<file path="config.mk">
export PLATFORM = ihp-sg13g2
export DESIGN_NAME = doorlock_code_prog
export DESIGN_NICKNAME = d
export VERILOG_FILES = /design/src/rtl/doorlock_pkg.sv /design/src/rtl/bt_edge.sv /design/src/rtl/doorlock_code_prog.sv
export SDC_FILE = /design/constraint.sdc
export NUM_CORES = 1
export LEC_CHECK = 0
export ABC_AREA = 1
export BUFFER_PORTS_ARGS = -buffer_cell sg13g2_buf_4
export CAP_MARGIN = 10
export CORE_MARGIN = 20
export CORE_UTILIZATION = 30
export CTS_CLUSTER_DIAMETER = 80
export DETAILED_ROUTE_END_ITERATION = 10
export MAX_ROUTING_LAYER = Metal4
export PLACE_DENSITY = 0.46
export REMOVE_ABC_BUFFERS = 1
export SLEW_MARGIN = 5
export SYNTH_ARGS = -nofsm -noshare
export SYNTH_HDL_FRONTEND = slang
export SYNTH_SLANG_ARGS = --single-unit
</file>
<file path="constraint.sdc">
create_clock -name clk -period 2.1 [get_ports clk]
set_clock_uncertainty 0.2 [all_clocks]
set_input_delay 0.42 -clock clk [delete_from_list [all_inputs] [get_ports clk]]
set_output_delay 0.42 -clock clk [all_outputs]
set_load 0.005 [all_outputs]
</file>
<file path="src/rtl/doorlock_pkg.sv">
// Shared definitions for the doorlock code path: phase encodings, digit widths,
// default code and small helpers for indexing a 3-digit code.
package doorlock_pkg;

  localparam int unsigned DIG_W   = 2;
  localparam int unsigned DISP_W  = 4;
  localparam int unsigned IDX_W   = 2;
  localparam int unsigned PHASE_W = 3;

  localparam logic [DIG_W-1:0] DIG_BLANK   = 2'd0;
  localparam logic [DIG_W-1:0] DEF_CODE_D1 = 2'd2;
  localparam logic [DIG_W-1:0] DEF_CODE_D2 = 2'd1;
  localparam logic [DIG_W-1:0] DEF_CODE_D3 = 2'd3;
  localparam logic [IDX_W-1:0] IDX_LAST    = 2'd2;

  typedef enum logic [PHASE_W-1:0] {
    PH_IDLE = 3'd0,
    PH_OLD  = 3'd1,
    PH_NEW  = 3'd2,
    PH_CNF  = 3'd3,
    PH_DONE = 3'd4,
    PH_ERR  = 3'd5
  } phase_e;

  typedef struct packed {
    logic [DIG_W-1:0] d1;
    logic [DIG_W-1:0] d2;
    logic [DIG_W-1:0] d3;
  } code_t;

  localparam code_t CODE_BLANK = '{d1: DIG_BLANK, d2: DIG_BLANK, d3: DIG_BLANK};

  // Digit at position i (0-based); index 3 never occurs and aliases digit 3.
  function automatic logic [DIG_W-1:0] code_digit(code_t c, logic [IDX_W-1:0] i);
    logic [DIG_W-1:0] r;
    case (i)
      2'd0:    r = c.d1;
      2'd1:    r = c.d2;
      default: r = c.d3;
    endcase
    return r;
  endfunction

  function automatic code_t code_set(code_t c, logic [IDX_W-1:0] i, logic [DIG_W-1:0] v);
    code_t r;
    r = c;
    case (i)
      2'd0:    r.d1 = v;
      2'd1:    r.d2 = v;
      default: r.d3 = v;
    endcase
    return r;
  endfunction

  function automatic logic [DISP_W-1:0] to_disp(logic [DIG_W-1:0] v);
    return DISP_W'(v);
  endfunction

endpackage

</file>
<file path="src/rtl/bt_edge.sv">
// Two-flop synchronizer for an active-low push button with a one-cycle press
// pulse on the synchronized falling edge. Flops reset to released (1).
module bt_edge (
  input  logic clk,
  input  logic n_rst,
  input  logic bt,
  output logic press_c
);

  logic d1;
  logic d2;

  always_ff @(posedge clk or negedge n_rst) begin
    if (!n_rst) begin
      d1 <= 1'b1;
      d2 <= 1'b1;
    end else begin
      d1 <= bt;
      d2 <= d1;
    end
  end

  assign press_c = ~d1 & d2;

endmodule

</file>
<file path="src/rtl/doorlock_code_prog.sv">
// Programs the stored 3-digit unlock code: authenticate with the current code,
// enter a new one, confirm it, and commit on a matching confirmation.
module doorlock_code_prog
  import doorlock_pkg::*;
#(
  parameter logic [DIG_W-1:0] DEF_D1 = DEF_CODE_D1,
  parameter logic [DIG_W-1:0] DEF_D2 = DEF_CODE_D2,
  parameter logic [DIG_W-1:0] DEF_D3 = DEF_CODE_D3
) (
  input  logic               clk,
  input  logic               n_rst,
  input  logic               bt_1,
  input  logic               bt_2,
  input  logic               bt_3,
  input  logic               prog_en,
  output logic [DIG_W-1:0]   code_d1,
  output logic [DIG_W-1:0]   code_d2,
  output logic [DIG_W-1:0]   code_d3,
  output logic [DISP_W-1:0]  dig_1,
  output logic [DISP_W-1:0]  dig_2,
  output logic [DISP_W-1:0]  dig_3,
  output logic               led_ok,
  output logic               led_err,
  output logic [PHASE_W-1:0] prog_state,
  output logic [IDX_W-1:0]   prog_idx
);

  localparam code_t CODE_DEF = '{d1: DEF_D1, d2: DEF_D2, d3: DEF_D3};

  logic p1_c;
  logic p2_c;
  logic p3_c;
  logic press_c;
  logic [DIG_W-1:0] press_val_c;

  bt_edge u_bt_1 (.clk(clk), .n_rst(n_rst), .bt(bt_1), .press_c(p1_c));
  bt_edge u_bt_2 (.clk(clk), .n_rst(n_rst), .bt(bt_2), .press_c(p2_c));
  bt_edge u_bt_3 (.clk(clk), .n_rst(n_rst), .bt(bt_3), .press_c(p3_c));

  // Simultaneous presses collapse into one digit, lowest button wins.
  always_comb begin
    press_c     = p1_c | p2_c | p3_c;
    press_val_c = DIG_BLANK;
    if (p1_c)      press_val_c = 2'd1;
    else if (p2_c) press_val_c = 2'd2;
    else if (p3_c) press_val_c = 2'd3;
  end

  phase_e           phase_q, phase_d;
  logic [IDX_W-1:0] idx_q, idx_d;
  logic             match_q, match_d;
  code_t            pend_q, pend_d;
  code_t            code_q, code_d;
  code_t            dig_q, dig_d;
  logic             last_c;
  logic             hit_c;

  always_ff @(posedge clk or negedge n_rst) begin
    if (!n_rst) begin
      phase_q <= PH_IDLE;
      idx_q   <= '0;
      match_q <= 1'b0;
      pend_q  <= CODE_BLANK;
      code_q  <= CODE_DEF;
      dig_q   <= CODE_BLANK;
    end else begin
      phase_q <= phase_d;
      idx_q   <= idx_d;
      match_q <= match_d;
      pend_q  <= pend_d;
      code_q  <= code_d;
      dig_q   <= dig_d;
    end
  end

  // Sequencing: every phase collects exactly three digits before deciding.
  always_comb begin
    phase_d = phase_q;
    idx_d   = idx_q;
    match_d = match_q;
    pend_d  = pend_q;
    code_d  = code_q;
    dig_d   = dig_q;
    last_c  = (idx_q == IDX_LAST);
    hit_c   = 1'b0;

    if (!prog_en) begin
      phase_d = PH_IDLE;
      idx_d   = '0;
      pend_d  = CODE_BLANK;
      dig_d   = CODE_BLANK;
    end else begin
      case (phase_q)
        PH_IDLE: begin
          phase_d = PH_OLD;
          idx_d   = '0;
          match_d = 1'b1;
          dig_d   = CODE_BLANK;
        end
        PH_OLD: begin
          if (press_c) begin
            hit_c = match_q && (press_val_c == code_digit(code_q, idx_q));
            dig_d = code_set(dig_q, idx_q, press_val_c);
            if (last_c) begin
              phase_d = hit_c ? PH_NEW : PH_ERR;
              idx_d   = '0;
              match_d = 1'b1;
              dig_d   = CODE_BLANK;
            end else begin
              idx_d   = idx_q + IDX_W'(1);
              match_d = hit_c;
            end
          end
        end
        PH_NEW: begin
          if (press_c) begin
            pend_d = code_set(pend_q, idx_q, press_val_c);
            dig_d  = code_set(dig_q, idx_q, press_val_c);
            if (last_c) begin
              phase_d = PH_CNF;
              idx_d   = '0;
              match_d = 1'b1;
              dig_d   = CODE_BLANK;
            end else begin
              idx_d = idx_q + IDX_W'(1);
            end
          end
        end
        PH_CNF: begin
          if (press_c) begin
            hit_c = match_q && (press_val_c == code_digit(pend_q, idx_q));
            dig_d = code_set(dig_q, idx_q, press_val_c);
            if (last_c) begin
              idx_d = '0;
              if (hit_c) begin
                phase_d = PH_DONE;
                code_d  = pend_q;
                dig_d   = pend_q;
              end else begin
                phase_d = PH_ERR;
                dig_d   = CODE_BLANK;
              end
            end else begin
              idx_d   = idx_q + IDX_W'(1);
              match_d = hit_c;
            end
          end
        end
        PH_DONE, PH_ERR: begin
          phase_d = phase_q;
        end
        default: begin
          phase_d = PH_IDLE;
          idx_d   = '0;
          pend_d  = CODE_BLANK;
          dig_d   = CODE_BLANK;
        end
      endcase
    end
  end

  assign code_d1    = code_q.d1;
  assign code_d2    = code_q.d2;
  assign code_d3    = code_q.d3;
  assign dig_1      = to_disp(dig_q.d1);
  assign dig_2      = to_disp(dig_q.d2);
  assign dig_3      = to_disp(dig_q.d3);
  assign led_ok     = (phase_q == PH_DONE);
  assign led_err    = (phase_q == PH_ERR);
  assign prog_state = phase_q;
  assign prog_idx   = idx_q;

endmodule
</file>
Word level (Yosys, flattened, before mapping)
Index checks and enable logic that the tools add are counted.

Output and inout bits: 25. Input bits: 6. Word-level logic and storage cells: 120. Bits in latches: 0. ROM bits: 0. Memories kept: 0. Register bits after elaboration: 30. Bits in writable memories: 0.

Divide/modulo/power cells: 0. Add/sub/neg operators: 1. Bitwise gates (word level): 8. Equality and inequality tests: 27. Multiply operators: 0. Reduce and logical (&&, ||, !) cells: 18. Muxes and demuxes: 48. Shift operators: 0. Magnitude comparators: 0.

Operators with widths (count): $mux W6 (8); $mux W2 (18); $ne A3 B3 Y1 const B (9); $mux W3 (8); $pmux W6 S3 (1); $pmux W3 S5 (1); $ne A2 B2 Y1 const B (7); $reduce_and A7 Y1 (2); $pmux W2 S2 (3); $pmux W6 S2 (1); $reduce_and A3 Y1 (4); $mux W1 (7); $eq A3 B2 Y1 const B (2); $eq A3 B3 Y1 const B (2); $ne A3 B2 Y1 const B (2); $reduce_or A2 Y1 (3); $reduce_and A5 Y1 (1); $reduce_or A5 Y1 (1); $eq A2 B2 Y1 (2); $pmux W1 S4 (1); $reduce_bool A4 Y1 (1); $and A1 B1 Y1 (3); $eq A3 B1 Y1 const B (1); $logic_not A3 Y1 (1); 9 further kinds (13).

Longest topological paths before layout
Gate-level depths: netlist of the first run.

Depth in word-level cells: 14. Depth in mapped cells: 12. Depth with buffers taken out: 12.

By module
From an unflattened synthesis of the first run, not the netlist that was laid out.

Cells, all modules: 211. Area total of the unflattened synthesis: 2953.5 um^2.

By module, submodules not included: doorlock_code_prog (instances 1, area each 2588.8 um^2, cells an instance 196, seq. area each 1175.7 um^2); bt_edge (instances 3, area each 121.6 um^2, cells an instance 5, seq. area each 98.0 um^2).

Least setup slack after synthesis of the first run
No wires, ideal clock.

Kind: input-to-reg. From: input port prog_en. To: register dig_q, in the netlist dig_1[0]. Data required time: 1.773 ns. Setup slack: 0.701 ns. Arrival time: 1.073 ns. Setup time: 0.127 ns. Path buffers: 1. Stages on the path: 7. Path through: inv_1 > nor3_2 > nand3_1 > nand2_2 > buf_2 > nor2b_1 > a22oi_1.

Cells in the longest elaborated chain, start to end: 2. Elaborated cells on any way between the ends: 5. Those cells by class: eq/ne (3); mux (1); reduce/logical (1).

Ends and longest elaborated chain: start: declaration (RTL line doorlock_code_prog.sv:15) `input logic prog_en,`; $ne A3 B2 Y1 (no source line) (tied with other cells); $reduce_and A3 Y1 (no source line); end signal: assignment (RTL line doorlock_code_prog.sv:72) `dig_q <= dig_d;`; end: declaration (RTL line doorlock_code_prog.sv:54) `code_t dig_q, dig_d;`.

Parallel ways exist; a longest one is shown, timed or not. A chain may end at the register's enable or synchronous reset.

Final worst setup path of the first run
From: register idx_q[0], in the netlist prog_idx[0]. To: register code_q, in the netlist code_d3[0].

Cells in the longest elaborated chain, start to end: 8. Elaborated cells on any way between the ends: 10. Those cells by class: eq/ne (3); mux (4); reduce/logical (3).

Ends and longest elaborated chain: start: declaration (RTL line doorlock_code_prog.sv:50) `logic [IDX_W-1:0] idx_q, idx_d;`; start signal: assignment (RTL line doorlock_code_prog.sv:68) `idx_q <= idx_d;`; $eq A2 B1 Y1 or $logic_not A2 Y1 (tied branches) (RTL line doorlock_pkg.sv:36) `case (i)`; $pmux W2 S2 (RTL line doorlock_pkg.sv:36); $mux W2 (RTL line doorlock_code_prog.sv:130) `if (press_c) begin`; $mux W2 (RTL line doorlock_code_prog.sv:93) `case (phase_q)`; $mux W2 (RTL line doorlock_code_prog.sv:87) `if (!prog_en) begin`; $eq A2 B2 Y1 (RTL line doorlock_code_prog.sv:131) `hit_c = match_q && (press_val_c == code_digit(pend_q, idx_q));`; $logic_and A1 B1 Y1 (RTL line doorlock_code_prog.sv:131); $reduce_and A5 Y1 (no source line) *; end signal: assignment (RTL line doorlock_code_prog.sv:71) `code_q <= code_d;`; end: declaration (RTL line doorlock_code_prog.sv:53) `code_t code_q, code_d;`.

Mark *: on every way between the ends. The rest lies on a longest branch, timed or not. The select of a mux whose other input is x is not followed.

==> flow_metrics.env, run 1 <==
export IMPL_combPwrFrac_pct=27.6
export IMPL_wirelength_microns=6170
export IMPL_core_sq_um=9480
export IMPL_crit_chain="inv_1 -> nor2_2 -> nand2_1 -> nand3_1 -> xor2_1 -> nand3_1 -> nor2b_2 -> nand2_2 -> buf_1 -> o21ai_1"
export IMPL_fin_crit_sh_pct=85.7
export IMPL_ios=31
export IMPL_port_buffer_count=24
export IMPL_fin_crit_ns=1.80
export IMPL_setup_violations=0
export IMPL_yosysTopAreaCellShare_pct=48.4
export IMPL_clockRootBuffer="buf_4"
export IMPL_grt_pass1_vias=1551
export IMPL_ys_warn_count=1
export IMPL_grt_pass1_wl_microns=9800
export IMPL_syn_inst=221
export IMPL_die_area_sq_um=19800
export IMPL_power_density_nw_per_um2=513
export IMPL_drt_initial_drc_count=77
export IMPL_layout_nets=266
export IMPL_cp_end_kind="register"
export IMPL_p_switching_uw=507
export IMPL_diodes=0
export IMPL_p_total_uw=1800
export IMPL_final_antenna_net_count=0
export IMPL_insertion_delay_ns=0.22
export IMPL_taps=0
export IMPL_area_growth_pct=15.6
export IMPL_worst_slew_pin_slew_ns=0.229
export IMPL_chipWidth_microns=141
export IMPL_whs_ns=0.00587
export IMPL_drv_fanout=0
export IMPL_seq_power_share_pct=55.6
export IMPL_cts_max_level=3
export IMPL_max_slew_margin_rel_pct=90.9
export IMPL_syn_area_per_cell_sq_um=13.8
export IMPL_r2r_cells=10
export IMPL_vias_per_cell=5.62
export IMPL_vias=1460
export IMPL_maxCapViolations=0
export IMPL_grt_total_usage_pct=6.54
export IMPL_clock_fmax_mhz=555
export IMPL_cts_made_buffers=9
export IMPL_cp_slowest_cell="dfrbpq_1"
export IMPL_synthTopCellsByArea="dfrbpq_1 (48%), nand2_1 (12%), o21ai_1 (6.3%)"
export IMPL_drive_above_1_share_pct=18.5
export IMPL_setup_tns_ns=0
export IMPL_arrival_ns=1.68
export IMPL_wl_per_cell_microns=23.7
export IMPL_hold_violations=0
export IMPL_netlist_top_cell_by_area="dfrbpq_1"
export IMPL_core_rowCount=25
export IMPL_vdd_drop_max_uv=4970
export IMPL_cts_tree="built"
export IMPL_syn_area_sq_um=3040
export IMPL_grt_overflow_total=0
export IMPL_p_clk_share_pct=16.9
export IMPL_rsz0062_at_grt="no"
export IMPL_initial_utilization_pct=32.1
export IMPL_synthDistinctLibCells=28
export IMPL_swShare_pct=28.2
export IMPL_hold_buffers=0
export IMPL_die_height_microns=141
export IMPL_drc_errors=0
export IMPL_post_cts_resized=0
export IMPL_crit_path_frequent_cell="nand3_1"
export IMPL_hold_path_depth=0
export IMPL_grt_antenna_before_repair=0
export IMPL_power_internal_uw=1290
export IMPL_clock_sink_count=30
export IMPL_hpwl_microns=4890
export IMPL_ys_seq_area_share_pct=48.4
export IMPL_filler_cell_count=656
export IMPL_critPathMaxFanout=8
export IMPL_firstDrtPassIters=4
export IMPL_final_common_cell="nand2_1"
export IMPL_cp_required_ns=1.98
export IMPL_critPathKind="reg2reg"
export IMPL_post_cts_repair_setup_buffers=0
export IMPL_grt_max_degree=9
export IMPL_cp_start_kind="register"
export IMPL_p_leak_uw=0.380
export IMPL_mostFrequentLayoutCells="nand2_1 (49), inv_1 (36), buf_4 (33)"
export IMPL_hold_path_class="reg2reg"
export IMPL_ys_ff_latch=30
export IMPL_slew_violations=0
export IMPL_gp_congestion=0.591
export IMPL_outcome="complete, no violations"
export IMPL_cts_buffer_depth=2
export IMPL_cpPeakStageDelay_ns=0.27
export IMPL_clk_pin_slew_ns=0.04
-- routing by layer --
| metal | share of wire [%] | track usage, % | up-vias | wire [microns] |
|---|---|---|---|---|
| Metal1 | - | - | 793 | - |
| Metal2 | 52 | 11.4 | 656 | 3190 |
| Metal5 | 0 | - | - | 0 |
| Metal3 | 47 | 7.79 | 11 | 2920 |
| Metal4 | 0.99 | 0 | 0 | 61 |
-- final timing paths --
kind                        startpoint  slack, ns       endpoint
setup / recovery           prog_idx[0]       0.30     code_d3[0]
hold / removal               u_bt_3.d1      0.006      u_bt_3.d2
setup reg to reg           prog_idx[0]       0.30     code_d3[0]
hold reg to reg              u_bt_3.d1      0.006      u_bt_3.d2
max in group asynchronous        n_rst       1.06     code_d2[0]
min in group asynchronous        n_rst       0.21  prog_state[0]
-- power by group through the flow --
stage          sequential [uW]  clock, uW  combinational (uW)
5_1_grt                   1010        333                 565
4_1_cts                   1000        312                 505
2_1_floorplan              987          0                 301
3_5_place_dp              1010          0                 499
6_report                  1000        304                 496
3_3_place_gp              1010          0                 508
-- cell type report --
| cell class | count | area [sq um] | share of cell area (%) |
|---|---|---|---|
| tie | 6 | 43.5 | 1.24 |
| inverter | 38 | 214 | 6.10 |
| sequential | 30 | 1470 | 41.8 |
| multi-input combinational | 143 | 1240 | 35.2 |
| clock buffer | 9 | 131 | 3.72 |
| clock inverter | 2 | 10.9 | 0.310 |
| timing repair buffer | 32 | 408 | 11.6 |
-- worst max-delay path, delay by kind of cell (launching register included) --
kind	cells	cell delay (ns)
flops	1	0.27
compound gates	1	0.12
buf+inv	2	0.28
xor+xnor	1	0.10
simple gates	6	0.69
-- cell families (layout without fill, tap and decap cells) --
group | count (synthesis) | after routing | synth area share (%)
simple gates | 102 | 102 | 27.5
other cells | 1 | 6 | 0.239
flops | 30 | 30 | 48.4
compound gates | 39 | 39 | 12.2
buf+inv | 47 | 81 | 10.7
xor+xnor | 2 | 2 | 0.955
-- synth_stat cells --
cell / instances
a21oi_1: 11
a21oi_2: 1
a22oi_1: 6
and2_1: 1
buf_1: 6
buf_16: 1
buf_2: 1
buf_4: 1
dfrbpq_1: 30
inv_1: 34
inv_2: 4
nand2_1: 49
nand2_2: 4
nand2b_1: 1
nand3_1: 14
nand3b_1: 2
nand4_1: 1
nor2_1: 20
nor2_2: 3
nor2b_1: 2
nor2b_2: 1
nor3_1: 2
nor3_2: 1
o21ai_1: 21
or3_1: 1
tielo: 1
xnor2_1: 1
xor2_1: 1
-- registers in the layout (all words and copies together) (netlist names) --
name / count
pend_q: 6
prog_state: 3
code_d1: 2
code_d2: 2
code_d3: 2
dig_1: 2
dig_2: 2
dig_3: 2
prog_idx: 2
match_q: 1
u_bt_1.d1: 1
u_bt_1.d2: 1
u_bt_2.d1: 1
u_bt_2.d2: 1
u_bt_3.d1: 1
u_bt_3.d2: 1
-- stage by stage --
step                      instance area (sq um)  cells  util [%]  worst slack [ns]
final                                      3510    260      37.1             0.300
after global routing                       3510    260      37.1             0.132
after CTS                                  3510    260      37.1             0.296
after detailed placement                   3370    249      35.6             0.342
after global placement                     3370    249      35.6             0.314
after floorplan                            2960    217         -             0.669
Note: power is estimated with default switching activity, not from simulation.
==> run 2, diff against run 1 <==
SETUP_SLACK_MARGIN = 0.4   (was unset)
==> run 2 against run 1 <==
Combinational power about the same. Largest cell class unchanged. Cell area increased by 0.36%. Cell count increased by 0.38%. First-iteration DRC count decreased by 19%. Worst setup slack improved by 0.23 ns. Critical path type unchanged. Critical endpoint unchanged. Register-to-register slack improved by 0.23 ns. Largest power group unchanged. Fmax increased by 15%.
==> flow_metrics.env, run 2 (synthesis results as in run 1) <==
export IMPL_outcome="complete, no violations"
export IMPL_setup_tns_ns=0
export IMPL_cp_start_kind="register"
export IMPL_p_leak_uw=0.380
export IMPL_mostFrequentLayoutCells="nand2_1 (49), inv_1 (36), buf_4 (33)"
export IMPL_wirelength_microns=6200
export IMPL_crit_chain="inv_1 -> nor2_2 -> nand2_1 -> nand3_1 -> xor2_1 -> nand3_1 -> nor2b_2 -> nand2_2 -> buf_2 -> o21ai_1"
export IMPL_dpl_cell_area_sq_um=3370
export IMPL_filler_cell_count=654
export IMPL_grt_pass1_wl_microns=9840
export IMPL_final_common_cell="nand2_1"
export IMPL_drt_initial_drc_count=62
export IMPL_core_rowCount=25
export IMPL_cts_tree="built"
export IMPL_hpwl_microns=4890
export IMPL_dr_wl_metal3_microns=2930
export IMPL_cp_end_kind="register"
export IMPL_hold_path_depth=0
export IMPL_cp_slowest_cell="dfrbpq_2"
export IMPL_final_antenna_net_count=0
export IMPL_vias=1445
export IMPL_cp_required_ns=1.99
export IMPL_layout_nets=267
export IMPL_grt_antenna_before_repair=0
export IMPL_area_growth_pct=16.0
export IMPL_r2r_cells=10
export IMPL_chipWidth_microns=141
export IMPL_cts_buffer_depth=2
export IMPL_clk_pin_slew_ns=0.04
export IMPL_insertion_delay_ns=0.22
export IMPL_drive_above_1_share_pct=19.5
export IMPL_die_area_sq_um=19800
export IMPL_crit_path_frequent_cell="nand3_1"
export IMPL_rsz0062_at_grt="no"
export IMPL_diodes=0
export IMPL_worst_slew_pin_slew_ns=0.229
export IMPL_hold_path_class="reg2reg"
export IMPL_die_height_microns=141
export IMPL_clockRootBuffer="buf_4"
export IMPL_ios=31
export IMPL_critPathMaxFanout=8
export IMPL_setup_violations=0
export IMPL_cpPeakStageDelay_ns=0.23
export IMPL_regMostFlops="pend_q"
export IMPL_drc_errors=0
export IMPL_gp_congestion=0.591
export IMPL_reg2reg_slack_ns=0.53
export IMPL_vias_per_cell=5.54
export IMPL_port_buffer_count=24
export IMPL_clock_sink_count=30
export IMPL_multi_input_area_sq_um=1240
export IMPL_vdd_drop_max_uv=5170
export IMPL_critPathKind="reg2reg"
export IMPL_grt_max_degree=9
export IMPL_fin_crit_ns=1.57
export IMPL_cts_max_level=3
export IMPL_highest_layer="Metal4"
export IMPL_wl_per_cell_microns=23.8
export IMPL_drv_fanout=0
export IMPL_max_slew_margin_rel_pct=90.9
export IMPL_core_sq_um=9480
export IMPL_grt_total_usage_pct=6.57
export IMPL_arrival_ns=1.45
export IMPL_grt_overflow_total=0
export IMPL_power_density_nw_per_um2=511
export IMPL_firstDrtPassIters=4
export IMPL_fin_crit_sh_pct=74.6
export IMPL_slew_violations=0
export IMPL_hold_violations=0
export IMPL_clock_fmax_mhz=638
export IMPL_final_area_sq_um=3530
export IMPL_drt_metal2_wl_microns=3200
export IMPL_largest_reg_flops=6
export IMPL_ff_latch_area_sq_um=1470
export IMPL_taps=0
export IMPL_maxCapViolations=0
export IMPL_grt_pass1_vias=1553
export IMPL_initial_utilization_pct=32.1
export IMPL_cts_made_buffers=9
export IMPL_wl_metal4_microns=75
==> run 2: cell count changes in the layout (fill, tap and decap cells not counted) <==
| cell | change |
|---|---|
| buf_2 | +1 |
| dfrbpq_1 | -2 |
| dfrbpq_2 | +2 |
==> run 2: stage by stage <==
step | total power, uW | hold WS [ns] | util (%) | worst slack (ns) | instances
5_1_grt | 1920 | 0.0139 | 37.2 | 0.404 | 261
2_1_floorplan | 1290 | -0.00893 | - | 0.669 | 217
4_1_cts | 1820 | 0.00509 | 37.1 | 0.425 | 261
6_report | 1800 | 0.00586 | 37.2 | 0.534 | 261
3_5_place_dp | 1510 | -0.00405 | 35.6 | 0.342 | 249
3_3_place_gp | 1520 | -0.00111 | 35.6 | 0.314 | 249
==> run 2: layout make-up <==
cell class                      count  area share (%)
Inverter                           38            6.07
Tie cell                            6            1.24
Sequential cell                    30            41.8
Timing Repair Buffer               33            11.8
Clock buffer                        9            3.71
Multi-Input combinational cell    143            35.0
Clock inverter                      2           0.309
==> run 2: final timing paths <==
kind                              from             to
min reg2reg                  u_bt_3.d1      u_bt_3.d2
min                          u_bt_3.d1      u_bt_3.d2
max in group asynchronous        n_rst     code_d2[0]
max reg2reg                prog_idx[0]     code_d3[0]
max                        prog_idx[0]     code_d3[0]
min in group asynchronous        n_rst  prog_state[0]
==> run 2: report_power, final <==
group	internal [uW]	switching (uW)	total, uW
clock network	159	144	303
logic	210	286	496
registers	927	76.2	1000
total	1300	506	1800
==> run 2: critical path: cells and delay by family (launching register included) <==
kind / cells / cell delay (ns)
flip-flops: 1 / 0.23
AO/OA/AOI/OAI: 1 / 0.10
AND/OR/NAND/NOR: 6 / 0.56
buffers and inverters: 2 / 0.22
XOR/XNOR: 1 / 0.10
==> run 2: per-layer routing <==
metal,vias up,track usage [%]
Metal4,0,0
Metal2,640,11.5
Metal1,793,-
Metal5,-,-
Metal3,12,7.80
==> run 2: what timing repair did <==
item                                   in CTS  in global routing
setup endpoints to repair                   4                 10
hold buffers                                0                  0
setup buffers                               1                  0
endpoints found under the hold margin       0                  0
resized for setup                           0                  3
==> run 3, diff against run 2 <==
clock period = 1.55 ns   (was 2.1 ns; I/O delays follow)
==> run 3 against run 2 <==
Sequential power rose by 35%. Hold slack improved by 0.0038 ns. Global-route usage rose by 0.53 points. Critical path depth fell by 1. Largest cell class unchanged. Largest power group unchanged. Highest routed layer unchanged.
==> flow_metrics.env, run 3 (synthesis results as in run 1) <==
export IMPL_slew_violations=0
export IMPL_p_leak_uw=0.358
export IMPL_core_rowCount=25
export IMPL_cts_tree="built"
export IMPL_arrival_ns=1.30
export IMPL_area_growth_pct=32.4
export IMPL_die_height_microns=141
export IMPL_mostFrequentLayoutCells="nand2_1 (42), buf_4 (35), buf_1 (33)"
export IMPL_ios=31
export IMPL_final_antenna_net_count=0
export IMPL_initial_utilization_pct=32.1
export IMPL_drc_errors=0
export IMPL_holdPathEnd="u_bt_1.d2"
export IMPL_cp_start_kind="register"
export IMPL_clk_pin_slew_ns=0.04
export IMPL_grt_total_usage_pct=7.10
export IMPL_grt_pass1_wl_microns=10600
export IMPL_hold_start="u_bt_1.d1"
export IMPL_grt_antenna_before_repair=0
export IMPL_fin_crit_sh_pct=91.3
export IMPL_largest_reg_flops=6
export IMPL_cts_buffer_depth=2
export IMPL_setup_tns_ns=0
export IMPL_setup_violations=0
export IMPL_clock_sink_count=30
export IMPL_grt_pass1_vias=1686
export IMPL_die_area_sq_um=19800
export IMPL_preCtsSetupSlack_ns=-0.0153
export IMPL_ff_latch_area_sq_um=1480
export IMPL_power_density_nw_per_um2=669
export IMPL_cp_end_kind="register"
export IMPL_hpwl_microns=4960
export IMPL_maxCapViolations=0
export IMPL_cts_max_level=3
export IMPL_firstDrtPassIters=4
export IMPL_cts_made_buffers=9
export IMPL_reg2reg_slack_ns=0.14
export IMPL_port_buffer_count=24
export IMPL_max_slew_margin_rel_pct=91.1
export IMPL_worst_slew_pin_slew_ns=0.223
export IMPL_r2r_cells=9
export IMPL_drive_above_1_share_pct=29.7
export IMPL_hold_path_depth=0
export IMPL_drv_fanout=0
export IMPL_worst_slack_ns=0.135
export IMPL_filler_cell_count=615
export IMPL_cp_required_ns=1.44
export IMPL_hold_path_class="reg2reg"
export IMPL_vias=1616
export IMPL_vias_per_cell=5.33
export IMPL_multi_input_area_sq_um=1300
export IMPL_wl_per_cell_microns=22.7
export IMPL_grt_overflow_total=0
export IMPL_chipWidth_microns=141
export IMPL_clockRootBuffer="buf_4"
export IMPL_critPathKind="reg2reg"
export IMPL_outcome="complete, no violations"
export IMPL_fin_crit_ns=1.41
export IMPL_critPathMaxFanout=6
export IMPL_worst_r2r_startpoint="prog_idx[0]"
export IMPL_gp_congestion=0.591
export IMPL_wirelength_microns=6880
export IMPL_hold_violations=0
export IMPL_grt_max_degree=9
export IMPL_startpoint="prog_idx[0]"
export IMPL_layout_nets=309
export IMPL_regMostFlops="pend_q"
export IMPL_r2r_end="code_d1[0]"
export IMPL_diodes=0
export IMPL_rsz0062_at_grt="yes"
export IMPL_core_sq_um=9480
export IMPL_final_common_cell="nand2_1"
export IMPL_drt_initial_drc_count=90
export IMPL_clock_fmax_mhz=707
export IMPL_taps=0
export IMPL_insertion_delay_ns=0.22
export IMPL_vdd_drop_max_uv=7110
[run 3: power by group]
part / switching, uW / internal (uW)
clock network: 191 / 216
logic: 494 / 442
registers: 88.0 / 1260
[run 3: worst max-delay path by stage]
stage	slack [ns]	to	cells after the start
after detailed placement	-0.02	prog_state[1]	9
after floorplan	0.15	code_d1[0]	8
final	0.14	code_d1[0]	9
after CTS	0.15	code_d2[0]	11
after global placement	-0.007	prog_state[1]	9
after global routing	0.03	dig_3[1]	10
[run 3: metrics by stage]
stage | util (%) | cells | power, uW | hold WS (ns) | cell area, sq um
finish | 42.4 | 303 | 2690 | 0.00967 | 4020
detailed placement | 36.5 | 261 | 2070 | -0.0000807 | 3460
global route | 42.4 | 303 | 2860 | 0.00934 | 4020
global placement | 36.5 | 261 | 2080 | -0.00636 | 3460
floorplan | - | 217 | 1750 | -0.00893 | 2960
CTS | 41.3 | 296 | 2630 | 0.00874 | 3920
[run 3: per-layer routing]
layer	global-route usage, %	share of wire (%)	routed length [microns]	vias to the layer above
Metal1	-	-	-	880
Metal3	8.61	45	3100	32
Metal2	12.2	52	3600	704
Metal4	0	2.6	181	0
Metal5	-	0	0	-
[run 3: critical path: stages (launching register included)]
cell and delay, ns:
dfrbpq_2 0.21, buf_2 0.11, nand3_1 0.09, nand3_1 0.07, xnor2_1 0.09, nand3_1 0.13, nor2b_2 0.11, nand2_2 0.07
buf_2 0.11, o21ai_1 0.10
[run 3: final cells by class]
type                       instances  share of cell area, %
clock buffer                       9                   3.25
clock inverter                     2                  0.271
inverter                          38                   5.64
multi-input combinational        143                   32.4
sequential                        30                   36.8
tie                                6                   1.08
timing repair buffer              75                   20.6
[run 3: what timing repair did]
action	CTS	global route
hold buffers	3	0
setup buffers	21	7
setup endpoints to repair	28	30
gates resized for setup	34	12
hold endpoints to repair	3	0
pin swaps	8	9
cloned	0	0
